[src/rtl/mem_arbiter_if.sv]
// Request/response bundle shared by the IFU, the LSU and the memory port.
// The master view is the arbiter; the slave view is its environment.
interface mem_arbiter_if;
  logic        ifu_reqValid;
  logic [31:0] ifu_addr;
  logic        ifu_respValid;
  logic        ifu_respErr;
  logic [31:0] ifu_rdata;

  logic        lsu_reqValid;
  logic [31:0] lsu_addr;
  logic [31:0] lsu_wdata;
  logic [3:0]  lsu_wmask;
  logic        lsu_wen;
  logic        lsu_respValid;
  logic        lsu_respErr;
  logic [31:0] lsu_rdata;

  logic        mem_reqValid;
  logic [31:0] mem_addr;
  logic [31:0] mem_wdata;
  logic [3:0]  mem_wmask;
  logic        mem_wen;
  logic        mem_respValid;
  logic [31:0] mem_rdata;

  modport master (
    input  ifu_reqValid, ifu_addr,
    input  lsu_reqValid, lsu_addr,
    input  lsu_wdata, lsu_wmask, lsu_wen,
    input  mem_respValid, mem_rdata,
    output ifu_respValid, ifu_respErr,
    output ifu_rdata,
    output lsu_respValid, lsu_respErr,
    output lsu_rdata,
    output mem_reqValid, mem_addr,
    output mem_wdata, mem_wmask, mem_wen
  );

  modport slave (
    output ifu_reqValid, ifu_addr,
    output lsu_reqValid, lsu_addr,
    output lsu_wdata, lsu_wmask, lsu_wen,
    output mem_respValid, mem_rdata,
    input  ifu_respValid, ifu_respErr,
    input  ifu_rdata,
    input  lsu_respValid, lsu_respErr,
    input  lsu_rdata,
    input  mem_reqValid, mem_addr,
    input  mem_wdata, mem_wmask, mem_wen
  );
endinterface

[src/rtl/mem_arbiter.sv]
// Round-robin arbiter sharing one memory port between IFU and LSU,
// with per-transaction timeout that returns an error response.
module mem_arbiter #(
  parameter int unsigned TIMEOUT_CYCLES = 255
) (
  input  logic   clock,
  input  logic   reset,
  mem_arbiter_if.master bus
);

  localparam bit TO_EN = (TIMEOUT_CYCLES != 0);
  localparam int unsigned CW =
    TO_EN ? $clog2(TIMEOUT_CYCLES + 1) : 1;
  localparam logic [CW-1:0] CNT_LAST =
    TO_EN ? CW'(TIMEOUT_CYCLES - 1) : '0;

  typedef enum logic [1:0] {
    IDLE,
    BUSY_IFU,
    BUSY_LSU
  } state_t;

  state_t        state_q, state_d;
  logic [CW-1:0] cnt_q, cnt_d;
  logic          last_lsu_q, last_lsu_d;

  logic          pend_ifu_q, pend_lsu_q;
  logic [31:0]   ifu_addr_q;
  logic [31:0]   lsu_addr_q;
  logic [31:0]   lsu_wdata_q;
  logic [3:0]    lsu_wmask_q;
  logic          lsu_wen_q;

  logic          grant_ifu, grant_lsu;
  logic          timeout;
  logic          done_ifu, done_lsu;

  always_ff @(posedge clock or posedge reset) begin
    if (reset) begin
      state_q    <= IDLE;
      cnt_q      <= '0;
      last_lsu_q <= 1'b0;
    end else begin
      state_q    <= state_d;
      cnt_q      <= cnt_d;
      last_lsu_q <= last_lsu_d;
    end
  end

  // A new pulse beats the clear from a same-cycle completion.
  always_ff @(posedge clock or posedge reset) begin
    if (reset) begin
      pend_ifu_q  <= 1'b0;
      pend_lsu_q  <= 1'b0;
      ifu_addr_q  <= '0;
      lsu_addr_q  <= '0;
      lsu_wdata_q <= '0;
      lsu_wmask_q <= '0;
      lsu_wen_q   <= 1'b0;
    end else begin
      if (bus.ifu_reqValid) begin
        pend_ifu_q <= 1'b1;
        ifu_addr_q <= bus.ifu_addr;
      end else if (done_ifu) begin
        pend_ifu_q <= 1'b0;
      end
      if (bus.lsu_reqValid) begin
        pend_lsu_q  <= 1'b1;
        lsu_addr_q  <= bus.lsu_addr;
        lsu_wdata_q <= bus.lsu_wdata;
        lsu_wmask_q <= bus.lsu_wmask;
        lsu_wen_q   <= bus.lsu_wen;
      end else if (done_lsu) begin
        pend_lsu_q <= 1'b0;
      end
    end
  end

  always_comb begin
    state_d    = state_q;
    cnt_d      = cnt_q;
    last_lsu_d = last_lsu_q;
    grant_ifu  = 1'b0;
    grant_lsu  = 1'b0;
    done_ifu   = 1'b0;
    done_lsu   = 1'b0;
    timeout    = TO_EN && (cnt_q == CNT_LAST);

    bus.ifu_respValid = 1'b0;
    bus.ifu_respErr   = 1'b0;
    bus.ifu_rdata     = '0;
    bus.lsu_respValid = 1'b0;
    bus.lsu_respErr   = 1'b0;
    bus.lsu_rdata     = '0;
    bus.mem_reqValid  = 1'b0;
    bus.mem_addr      = '0;
    bus.mem_wdata     = '0;
    bus.mem_wmask     = '0;
    bus.mem_wen       = 1'b0;

    unique case (state_q)
      IDLE: begin
        grant_lsu = pend_lsu_q &&
                    (!pend_ifu_q || !last_lsu_q);
        grant_ifu = pend_ifu_q && !grant_lsu;
        if (grant_lsu) begin
          bus.mem_reqValid = 1'b1;
          bus.mem_addr     = lsu_addr_q;
          bus.mem_wdata    = lsu_wdata_q;
          bus.mem_wmask    = lsu_wmask_q;
          bus.mem_wen      = lsu_wen_q;
          last_lsu_d       = 1'b1;
          cnt_d            = '0;
          state_d          = BUSY_LSU;
        end else if (grant_ifu) begin
          bus.mem_reqValid = 1'b1;
          bus.mem_addr     = ifu_addr_q;
          last_lsu_d       = 1'b0;
          cnt_d            = '0;
          state_d          = BUSY_IFU;
        end
      end
      BUSY_IFU: begin
        bus.mem_addr = ifu_addr_q;
        if (bus.mem_respValid) begin
          bus.ifu_respValid = 1'b1;
          bus.ifu_rdata     = bus.mem_rdata;
          done_ifu          = 1'b1;
          state_d           = IDLE;
        end else if (timeout) begin
          bus.ifu_respValid = 1'b1;
          bus.ifu_respErr   = 1'b1;
          done_ifu          = 1'b1;
          state_d           = IDLE;
        end else begin
          cnt_d = cnt_q + CW'(1);
        end
      end
      BUSY_LSU: begin
        bus.mem_addr  = lsu_addr_q;
        bus.mem_wdata = lsu_wdata_q;
        bus.mem_wmask = lsu_wmask_q;
        bus.mem_wen   = lsu_wen_q;
        if (bus.mem_respValid) begin
          bus.lsu_respValid = 1'b1;
          bus.lsu_rdata     = bus.mem_rdata;
          done_lsu          = 1'b1;
          state_d           = IDLE;
        end else if (timeout) begin
          bus.lsu_respValid = 1'b1;
          bus.lsu_respErr   = 1'b1;
          done_lsu          = 1'b1;
          state_d           = IDLE;
        end else begin
          cnt_d = cnt_q + CW'(1);
        end
      end
      default: state_d = IDLE;
    endcase
  end

endmodule

[src/flat_wrapper.sv]
// flat-port wrapper written by rule: the top's interface ports become plain ports
module mem_arbiter_flat 
#(
  parameter int unsigned TIMEOUT_CYCLES = 255
)
  (clock, reset, bus_ifu_reqValid, bus_ifu_addr, bus_lsu_reqValid, bus_lsu_addr, bus_lsu_wdata, bus_lsu_wmask, bus_lsu_wen, bus_mem_respValid, bus_mem_rdata, bus_ifu_respValid, bus_ifu_respErr, bus_ifu_rdata, bus_lsu_respValid, bus_lsu_respErr, bus_lsu_rdata, bus_mem_reqValid, bus_mem_addr, bus_mem_wdata, bus_mem_wmask, bus_mem_wen);
  mem_arbiter_if bus_i ();
  input  logic clock;
  input  logic reset;
  input wire logic [$bits(bus_i.ifu_reqValid)-1:0] bus_ifu_reqValid;
  input wire logic [$bits(bus_i.ifu_addr)-1:0] bus_ifu_addr;
  input wire logic [$bits(bus_i.lsu_reqValid)-1:0] bus_lsu_reqValid;
  input wire logic [$bits(bus_i.lsu_addr)-1:0] bus_lsu_addr;
  input wire logic [$bits(bus_i.lsu_wdata)-1:0] bus_lsu_wdata;
  input wire logic [$bits(bus_i.lsu_wmask)-1:0] bus_lsu_wmask;
  input wire logic [$bits(bus_i.lsu_wen)-1:0] bus_lsu_wen;
  input wire logic [$bits(bus_i.mem_respValid)-1:0] bus_mem_respValid;
  input wire logic [$bits(bus_i.mem_rdata)-1:0] bus_mem_rdata;
  output wire logic [$bits(bus_i.ifu_respValid)-1:0] bus_ifu_respValid;
  output wire logic [$bits(bus_i.ifu_respErr)-1:0] bus_ifu_respErr;
  output wire logic [$bits(bus_i.ifu_rdata)-1:0] bus_ifu_rdata;
  output wire logic [$bits(bus_i.lsu_respValid)-1:0] bus_lsu_respValid;
  output wire logic [$bits(bus_i.lsu_respErr)-1:0] bus_lsu_respErr;
  output wire logic [$bits(bus_i.lsu_rdata)-1:0] bus_lsu_rdata;
  output wire logic [$bits(bus_i.mem_reqValid)-1:0] bus_mem_reqValid;
  output wire logic [$bits(bus_i.mem_addr)-1:0] bus_mem_addr;
  output wire logic [$bits(bus_i.mem_wdata)-1:0] bus_mem_wdata;
  output wire logic [$bits(bus_i.mem_wmask)-1:0] bus_mem_wmask;
  output wire logic [$bits(bus_i.mem_wen)-1:0] bus_mem_wen;
  assign bus_i.ifu_reqValid = bus_ifu_reqValid;
  assign bus_i.ifu_addr = bus_ifu_addr;
  assign bus_i.lsu_reqValid = bus_lsu_reqValid;
  assign bus_i.lsu_addr = bus_lsu_addr;
  assign bus_i.lsu_wdata = bus_lsu_wdata;
  assign bus_i.lsu_wmask = bus_lsu_wmask;
  assign bus_i.lsu_wen = bus_lsu_wen;
  assign bus_i.mem_respValid = bus_mem_respValid;
  assign bus_i.mem_rdata = bus_mem_rdata;
  assign bus_ifu_respValid = bus_i.ifu_respValid;
  assign bus_ifu_respErr = bus_i.ifu_respErr;
  assign bus_ifu_rdata = bus_i.ifu_rdata;
  assign bus_lsu_respValid = bus_i.lsu_respValid;
  assign bus_lsu_respErr = bus_i.lsu_respErr;
  assign bus_lsu_rdata = bus_i.lsu_rdata;
  assign bus_mem_reqValid = bus_i.mem_reqValid;
  assign bus_mem_addr = bus_i.mem_addr;
  assign bus_mem_wdata = bus_i.mem_wdata;
  assign bus_mem_wmask = bus_i.mem_wmask;
  assign bus_mem_wen = bus_i.mem_wen;
  mem_arbiter #(.TIMEOUT_CYCLES(TIMEOUT_CYCLES)) u_core (.clock(clock), .reset(reset), .bus(bus_i));
endmodule
[config.mk]
export PLATFORM = asap7
export DESIGN_NAME = mem_arbiter_flat
export DESIGN_NICKNAME = d
export VERILOG_FILES = /design/src/rtl/mem_arbiter_if.sv /design/src/rtl/mem_arbiter.sv /design/src/flat_wrapper.sv
export SDC_FILE = /design/constraint.sdc
export NUM_CORES = 1
export LEC_CHECK = 0
export ABC_AREA = 1
export BUFFER_PORTS_ARGS = -buffer_cell BUFx2_ASAP7_75t_R
export CORE_UTILIZATION = 50
export CORNER = BC
export CTS_CLUSTER_DIAMETER = 10
export DETAILED_ROUTE_END_ITERATION = 8
export HOLD_SLACK_MARGIN = 3.0
export PLACE_DENSITY = 0.9
export RECOVER_POWER = 50
export SETUP_SLACK_MARGIN = 10.0
export SKIP_LAST_GASP = 1
export SYNTH_ARGS = -nofsm -noshare
export SYNTH_HDL_FRONTEND = slang
export SYNTH_SLANG_ARGS = --single-unit
[constraint.sdc]
# times in ps, capacitances in fF
create_clock -name clock -period 290 [get_ports clock]
set_clock_uncertainty 15 [all_clocks]
set_input_delay 58 -clock clock [delete_from_list [all_inputs] [get_ports clock]]
set_output_delay 58 -clock clock [all_outputs]
set_load 5 [all_outputs]
==> flow_summary.ini, run 1 <==
[drt]
dr_total_vias = 8385
finalWirelength_mm = 2.79
drc = 0
post_drt_wl_per_cell_um = 2.21
postRouteAntennaNets = 0
drt-initial-drc-count = 203
drt_first_pass_iters = 4
wl_m3_mm = 1.45
highest_layer = M5
route.m4.wl_um = 457
via_per_inst = 6.62
drt-m2-wl_um = 753

[synthesis]
ys_async_sr_fraction_pct = 100
synth_compound_area_share_pct = 20.0
yosys.area_share.simple_pct = 24.4
yosysSeqAreaShare_pct = 49.4
synth-main-ff-cell = DFFASRHQNx1
yosys_warnings = 1
synth_comb_area_leader = simple AND/OR/NAND/NOR gates
synth_area_leaders = DFFASRHQNx1, NOR2x1, AO21x1
synth_cell_types = 23
syn-cell-area_sq_um = 87.5
yosys.area_share.xor_xnor_pct = 0.550
syn_area_per_cell_sq_um = 0.147
yosysTopAreaCellShare_pct = 49.4
synth_fa_ha_area_share_pct = 0
yosys_register_bits = 114
syn_inst = 597
synth_top_cell_by_area = DFFASRHQNx1

[setup_path]
cp.arrival_ps = 240
r2r-start = u_core.state_q[0]
required_ps = 217
slowest_stage = DFFASRHQNx1
critPathLaunch = u_core.pend_lsu_q
endpoint_kind = output pin
r2r_end = u_core.cnt_q[4]
critPathLaunchType = flip-flop
path_common_cell = BUFx3
cp.buffers_inverters = 5
crit_chain = INVx2, OAI21x1, BUFx3, AO21x2, BUFx6f, BUFx12f, OAI22x1, BUFx3
crit_path_max_fanout = 8
crit_family = buffers and inverters
critPathKind = flip-flop to output pin
rrSetupSlack_ps = 53
r2r_cells = 7
cpPeakStageDelay_ps = 45

[timing]
slew_headroom_pct = 25.6
fmax_mhz = 3190
rsz0062_at_grt = yes
drv_slew = 0
setup_viol = 127
whs_ps = 4.98
min_period_ps = 313
hold_viol = 0
worst-slew-pin-transition_ps = 238
fin_crit_sh_pct = 108
fin_ws_ps = -23.4

[global_routing]
grt_pass1_wl_mm = 3.94
track_usage_pct = 13.5
overflow = 0
first_global_vias = 7737
grt_max_degree = 65

[pwr]
powerDensity_nw_per_um2 = 23900
ir_drop_v = 0.00902
power.total_w = 0.00329
p_leak_nw = 71.3

[placed_design]
buffer_ports.inserted = 275
hpwl_mm = 1.69
place.gp.congestion = 0.583

[floorplan]
die_area_sq_um = 232
die_h_um = 15.2
rows = 48
coreArea_sq_um = 171
start_util_pct = 51.2
io_pins = 276
die_w_um = 15.2

[clocking]
clock_sinks = 114
ctsHtreeMaxLevel = 4
cts_buffer_depth = 2
clkLatencyLatePin_ps = 60
cts_tree = built
clk_pin_slew_ps = 12
cts_root_buffer = BUFx4
cts_made_buffers = 17

[min_path]
min_path_type = primary input to flip-flop
hold_end = u_core.ifu_addr_q[21]
hold_start = bus_ifu_addr[21]
hold_depth = 3

[cells_and_area]
antenna_cells = 0
final_cell_mix = BUFx2, NOR2x1, DFFASRHQNx1, TIEHIx1, BUFx3
final_layout_size_suffix_gt1_share_pct = 46.5
syn_to_final_growth_pct = 57.7
final_common_cell = BUFx2
nNetsFinal = 1296

[run]
max_cap_violations = 0

[outcome]
outcome = finished, violations left
violations = setup timing
## tightest hold or removal path: stages
cell and delay (ps):
BUFx2 11, BUFx2 12, AO21x1 13
## cell usage after synthesis, types with 2 or more instances
master	number
AND2x2	5
BUFx6f	5
NAND2x1	10
XOR2x2	2
BUFx3	2
OAI22x1	32
NOR2x2	3
AO21x1	107
INVx1	21
DFFASRHQNx1	114
INVx2	3
BUFx2	40
NOR2x1	151
OA21x2	3
OAI21x1	25
NAND3x1	2
AND3x1	65
AOI21x1	2
## layout make-up
cell class              instances  area (sq um)
flip-flops and latches        114          43.2
tie cells                     114          4.99
multi-input cells             411          40.1
well taps                      96          2.80
inverters                      24          1.12
repair buffers                476          40.3
clock inverters                11          1.28
clock buffers                  21          4.14
fillers                       622          32.8
## sequential cells by signal, indices dropped and copies added, names as in the netlist
register / count
u_core.ifu_addr_q: 32
u_core.lsu_wmask_q: 4
u_core.state_q: 2
u_core.last_lsu_q: 1
u_core.pend_ifu_q: 1
u_core.lsu_wen_q: 1
u_core.cnt_q: 8
u_core.lsu_wdata_q: 32
u_core.lsu_addr_q: 32
u_core.pend_lsu_q: 1
## stage by stage
step                      cells  util [%]  setup TNS (ps)  worst slack [ps]  area [sq um]
after global routing       1267      80.8           -2916             -32.6           138
after global placement     1054      66.7               0              27.0           114
after detailed placement   1054      66.7               0              26.5           114
after floorplan             710         -               0              39.1          92.4
final                      1267      80.8           -1654             -23.4           138
after CTS                  1221      78.0           -1367             -17.4           133
## metal layers
| metal | vias to the layer above | track usage (%) |
|---|---|---|
| M7 | - | 0 |
| M6 | 0 | 0 |
| M3 | 880 | 28.4 |
| M4 | 157 | 6.03 |
| M2 | 4342 | 26.9 |
| M5 | 0 | 4.70 |
| M1 | 3006 | - |
## how the worst max path moves through the flow
stage | end | depth (start not counted) | slack, ps
global placement | bus_mem_addr[12] | 7 | 27
global route | bus_mem_addr[16] | 8 | -33
CTS | bus_mem_addr[24] | 8 | -17
detailed placement | bus_mem_addr[13] | 7 | 27
floorplan | bus_mem_addr[10] | 6 | 39
finish | bus_mem_addr[16] | 8 | -23
## kinds of logic (layout without fill, tap and decap cells)
kind of cell    count (synthesis)  after routing
compound gates                169            169
xor+xnor                        3              3
buf+inv                        71            532
flops                         114            114
other cells                     1            114
simple gates                  239            239
## where the power goes
group | switching, W | internal (W) | total (W) | leakage [nW]
registers | 0.0000740 | 0.000545 | 0.000619 | 13.1
logic | 0.00109 | 0.000862 | 0.00195 | 53.4
clock network | 0.000293 | 0.000425 | 0.000718 | 4.78
## repair_timing
item | 4_1_cts | 5_1_grt
endpoints found under the hold margin | 101 | 45
gates cloned | 10 | 0
setup buffers | 16 | 1
setup endpoints to repair | 138 | 138
pin swaps | 17 | 13
resized for setup | 143 | 43
hold buffers | 109 | 45
(Power assumes the default switching activity.)
==> run 2, diff against run 1 <==
--- a/config.mk
+++ b/config.mk
@@ -15,7 +15,6 @@
 export PLACE_DENSITY = 0.9
 export RECOVER_POWER = 50
 export SETUP_SLACK_MARGIN = 10.0
-export SKIP_LAST_GASP = 1
 export SYNTH_ARGS = -nofsm -noshare
 export SYNTH_HDL_FRONTEND = slang
 export SYNTH_SLANG_ARGS = --single-unit
==> run 2 against run 1 <==
The flow still finishes with violations (setup timing). Cell count unchanged. Final area increased by 0.40%. Fmax about the same. Via count increased by 0.47%. Largest cell class unchanged.
==> flow_summary.ini, run 2 (synthesis gave the netlist of run 1 again) <==
[cells_and_area]
design_area_sq_um = 139
final_common_cell = BUFx2
final_layout_size_suffix_gt1_share_pct = 46.5
antenna_cells = 0
syn_to_final_growth_pct = 58.4
nNetsFinal = 1296
top_regs = u_core.ifu_addr_q: 32 flops, u_core.lsu_addr_q: 32 flops, u_core.lsu_wdata_q: 32 flops
fillers = 603
final_cell_mix = BUFx2, BUFx3, NOR2x1

[drt]
post_drt_wl_per_cell_um = 2.21
drt_first_pass_iters = 7
postRouteAntennaNets = 0
drt-m2-wl_um = 748
drt-initial-drc-count = 229
via_per_inst = 6.65
dr_total_vias = 8424
finalWirelength_mm = 2.80
route.m4.wl_um = 463
drc = 0
wl_m3_mm = 1.46

[global_routing]
overflow = 0
first_global_vias = 7733
grt_pass1_wl_mm = 3.94
grt_use_m4_pct = 5.98
grt_max_degree = 65
m3_usage_pct = 28.4
m2_usage_pct = 26.8
grt-busiest-layer = M3
track_usage_pct = 13.5

[floorplan]
start_util_pct = 51.2
rows = 48
die_area_sq_um = 232
die_w_um = 15.2
die_h_um = 15.2
io_pins = 276
coreArea_sq_um = 171

[setup_path]
critPathLaunchType = flip-flop
required_ps = 217
r2r_cells = 7
r2r-start = u_core.state_q[0]
crit_path_max_fanout = 11
r2r_end = u_core.cnt_q[0]
critPathKind = flip-flop to output pin
endpoint_kind = output pin
critPathLaunch = u_core.pend_lsu_q
cp.arrival_ps = 240
critPathCapture = bus_mem_wdata[7]
rrSetupSlack_ps = 55

[clocking]
clock_sinks = 114
ctsHtreeMaxLevel = 4
cts_made_buffers = 17
clk_pin_slew_ps = 13
clkLatencyLatePin_ps = 60
cts_tree = built
cts_buffer_depth = 2
cts_root_buffer = BUFx4

[placed_design]
place.gp.congestion = 0.583
dpl_cell_area_sq_um = 114
buffer_ports.inserted = 275
pre_cts_ws_ps = 26.5
hpwl_mm = 1.69

[pwr]
p_leak_nw = 72.4
ir_drop_v = 0.00904
powerDensity_nw_per_um2 = 23800

[timing]
setup_viol = 120
hold_viol = 0
slew_headroom_pct = 23.9
drv_slew = 0
rsz0062_at_grt = yes
fmax_mhz = 3190
min_period_ps = 313
fin_crit_sh_pct = 108
worst-slew-pin-transition_ps = 244
setup_tns_ps = -1337
fin_ws_ps = -23.5

[min_path]
min_path_type = primary input to flip-flop

[outcome]
outcome = finished, violations left
violations = setup timing

[run]
max_cap_violations = 0
==> run 2: routing by layer <==
| layer | vias up | part of all wire (%) |
|---|---|---|
| M4 | 151 | 17 |
| M7 | - | 0 |
| M2 | 4363 | 27 |
| M1 | 3006 | - |
| M3 | 904 | 52 |
| M5 | 0 | 4.6 |
| M6 | 0 | 0 |
==> run 2: power breakdown <==
part | switching [W] | internal, W | leakage (nW)
Combinational | 0.00109 | 0.000871 | 54.5
Clock | 0.000293 | 0.000425 | 4.78
Sequential | 0.0000740 | 0.000545 | 13.1
Total | 0.00146 | 0.00184 | 72.4
==> run 2: worst max-delay path, cell delays in order (launching register included) <==
cell	delay, ps
DFFASRHQNx1	45
INVx2	9
OAI21x1	13
BUFx3	17
AO21x2	21
BUFx6f	19
BUFx12f	17
NOR2x1	11
BUFx3	18
==> run 2: timing repair <==
action | 4_1_cts | 5_1_grt
resized for setup | 186 | 36
setup endpoints to repair | 138 | 138
cloned | 10 | 0
pin swaps | 50 | 15
endpoints found under the hold margin | 101 | 45
setup buffers | 16 | 1
hold buffers | 109 | 45
==> run 2: layout make-up <==
| type | count | area (sq um) | area share, % |
|---|---|---|---|
| inverters | 24 | 1.14 | 0.821 |
| clock inverters | 11 | 1.28 | 0.926 |
| flip-flops and latches | 114 | 43.2 | 31.2 |
| well taps | 96 | 2.80 | 2.02 |
| tie cells | 114 | 4.99 | 3.60 |
| multi-input cells | 411 | 40.1 | 28.9 |
| repair buffers | 476 | 40.9 | 29.5 |
| clock buffers | 21 | 4.14 | 2.99 |
==> run 2: how the worst min path moves through the flow <==
stage	startpoint	to	slack, ps	cells past startpoint
5_1_grt	bus_lsu_wdata[19]	u_core.lsu_wdata_q[19]	2	3
2_1_floorplan	u_core.last_lsu_q	u_core.last_lsu_q	24	1
3_5_place_dp	u_core.pend_lsu_q	u_core.pend_lsu_q	25	1
6_report	bus_ifu_addr[21]	u_core.ifu_addr_q[21]	5	3
4_1_cts	bus_lsu_addr[13]	u_core.lsu_addr_q[13]	3	3
3_3_place_gp	u_core.pend_lsu_q	u_core.pend_lsu_q	25	1
==> run 2: stage by stage <==
stage               hold slack, ps  power (W)  utilization [%]  instances
finish                        4.86    0.00330             81.1       1267
global route                  2.18    0.00337             81.1       1267
CTS                           3.08    0.00318             78.4       1221
detailed placement            25.3    0.00205             66.7       1054
global placement              25.2    0.00204             66.7       1054
floorplan                     24.0    0.00172                -        710
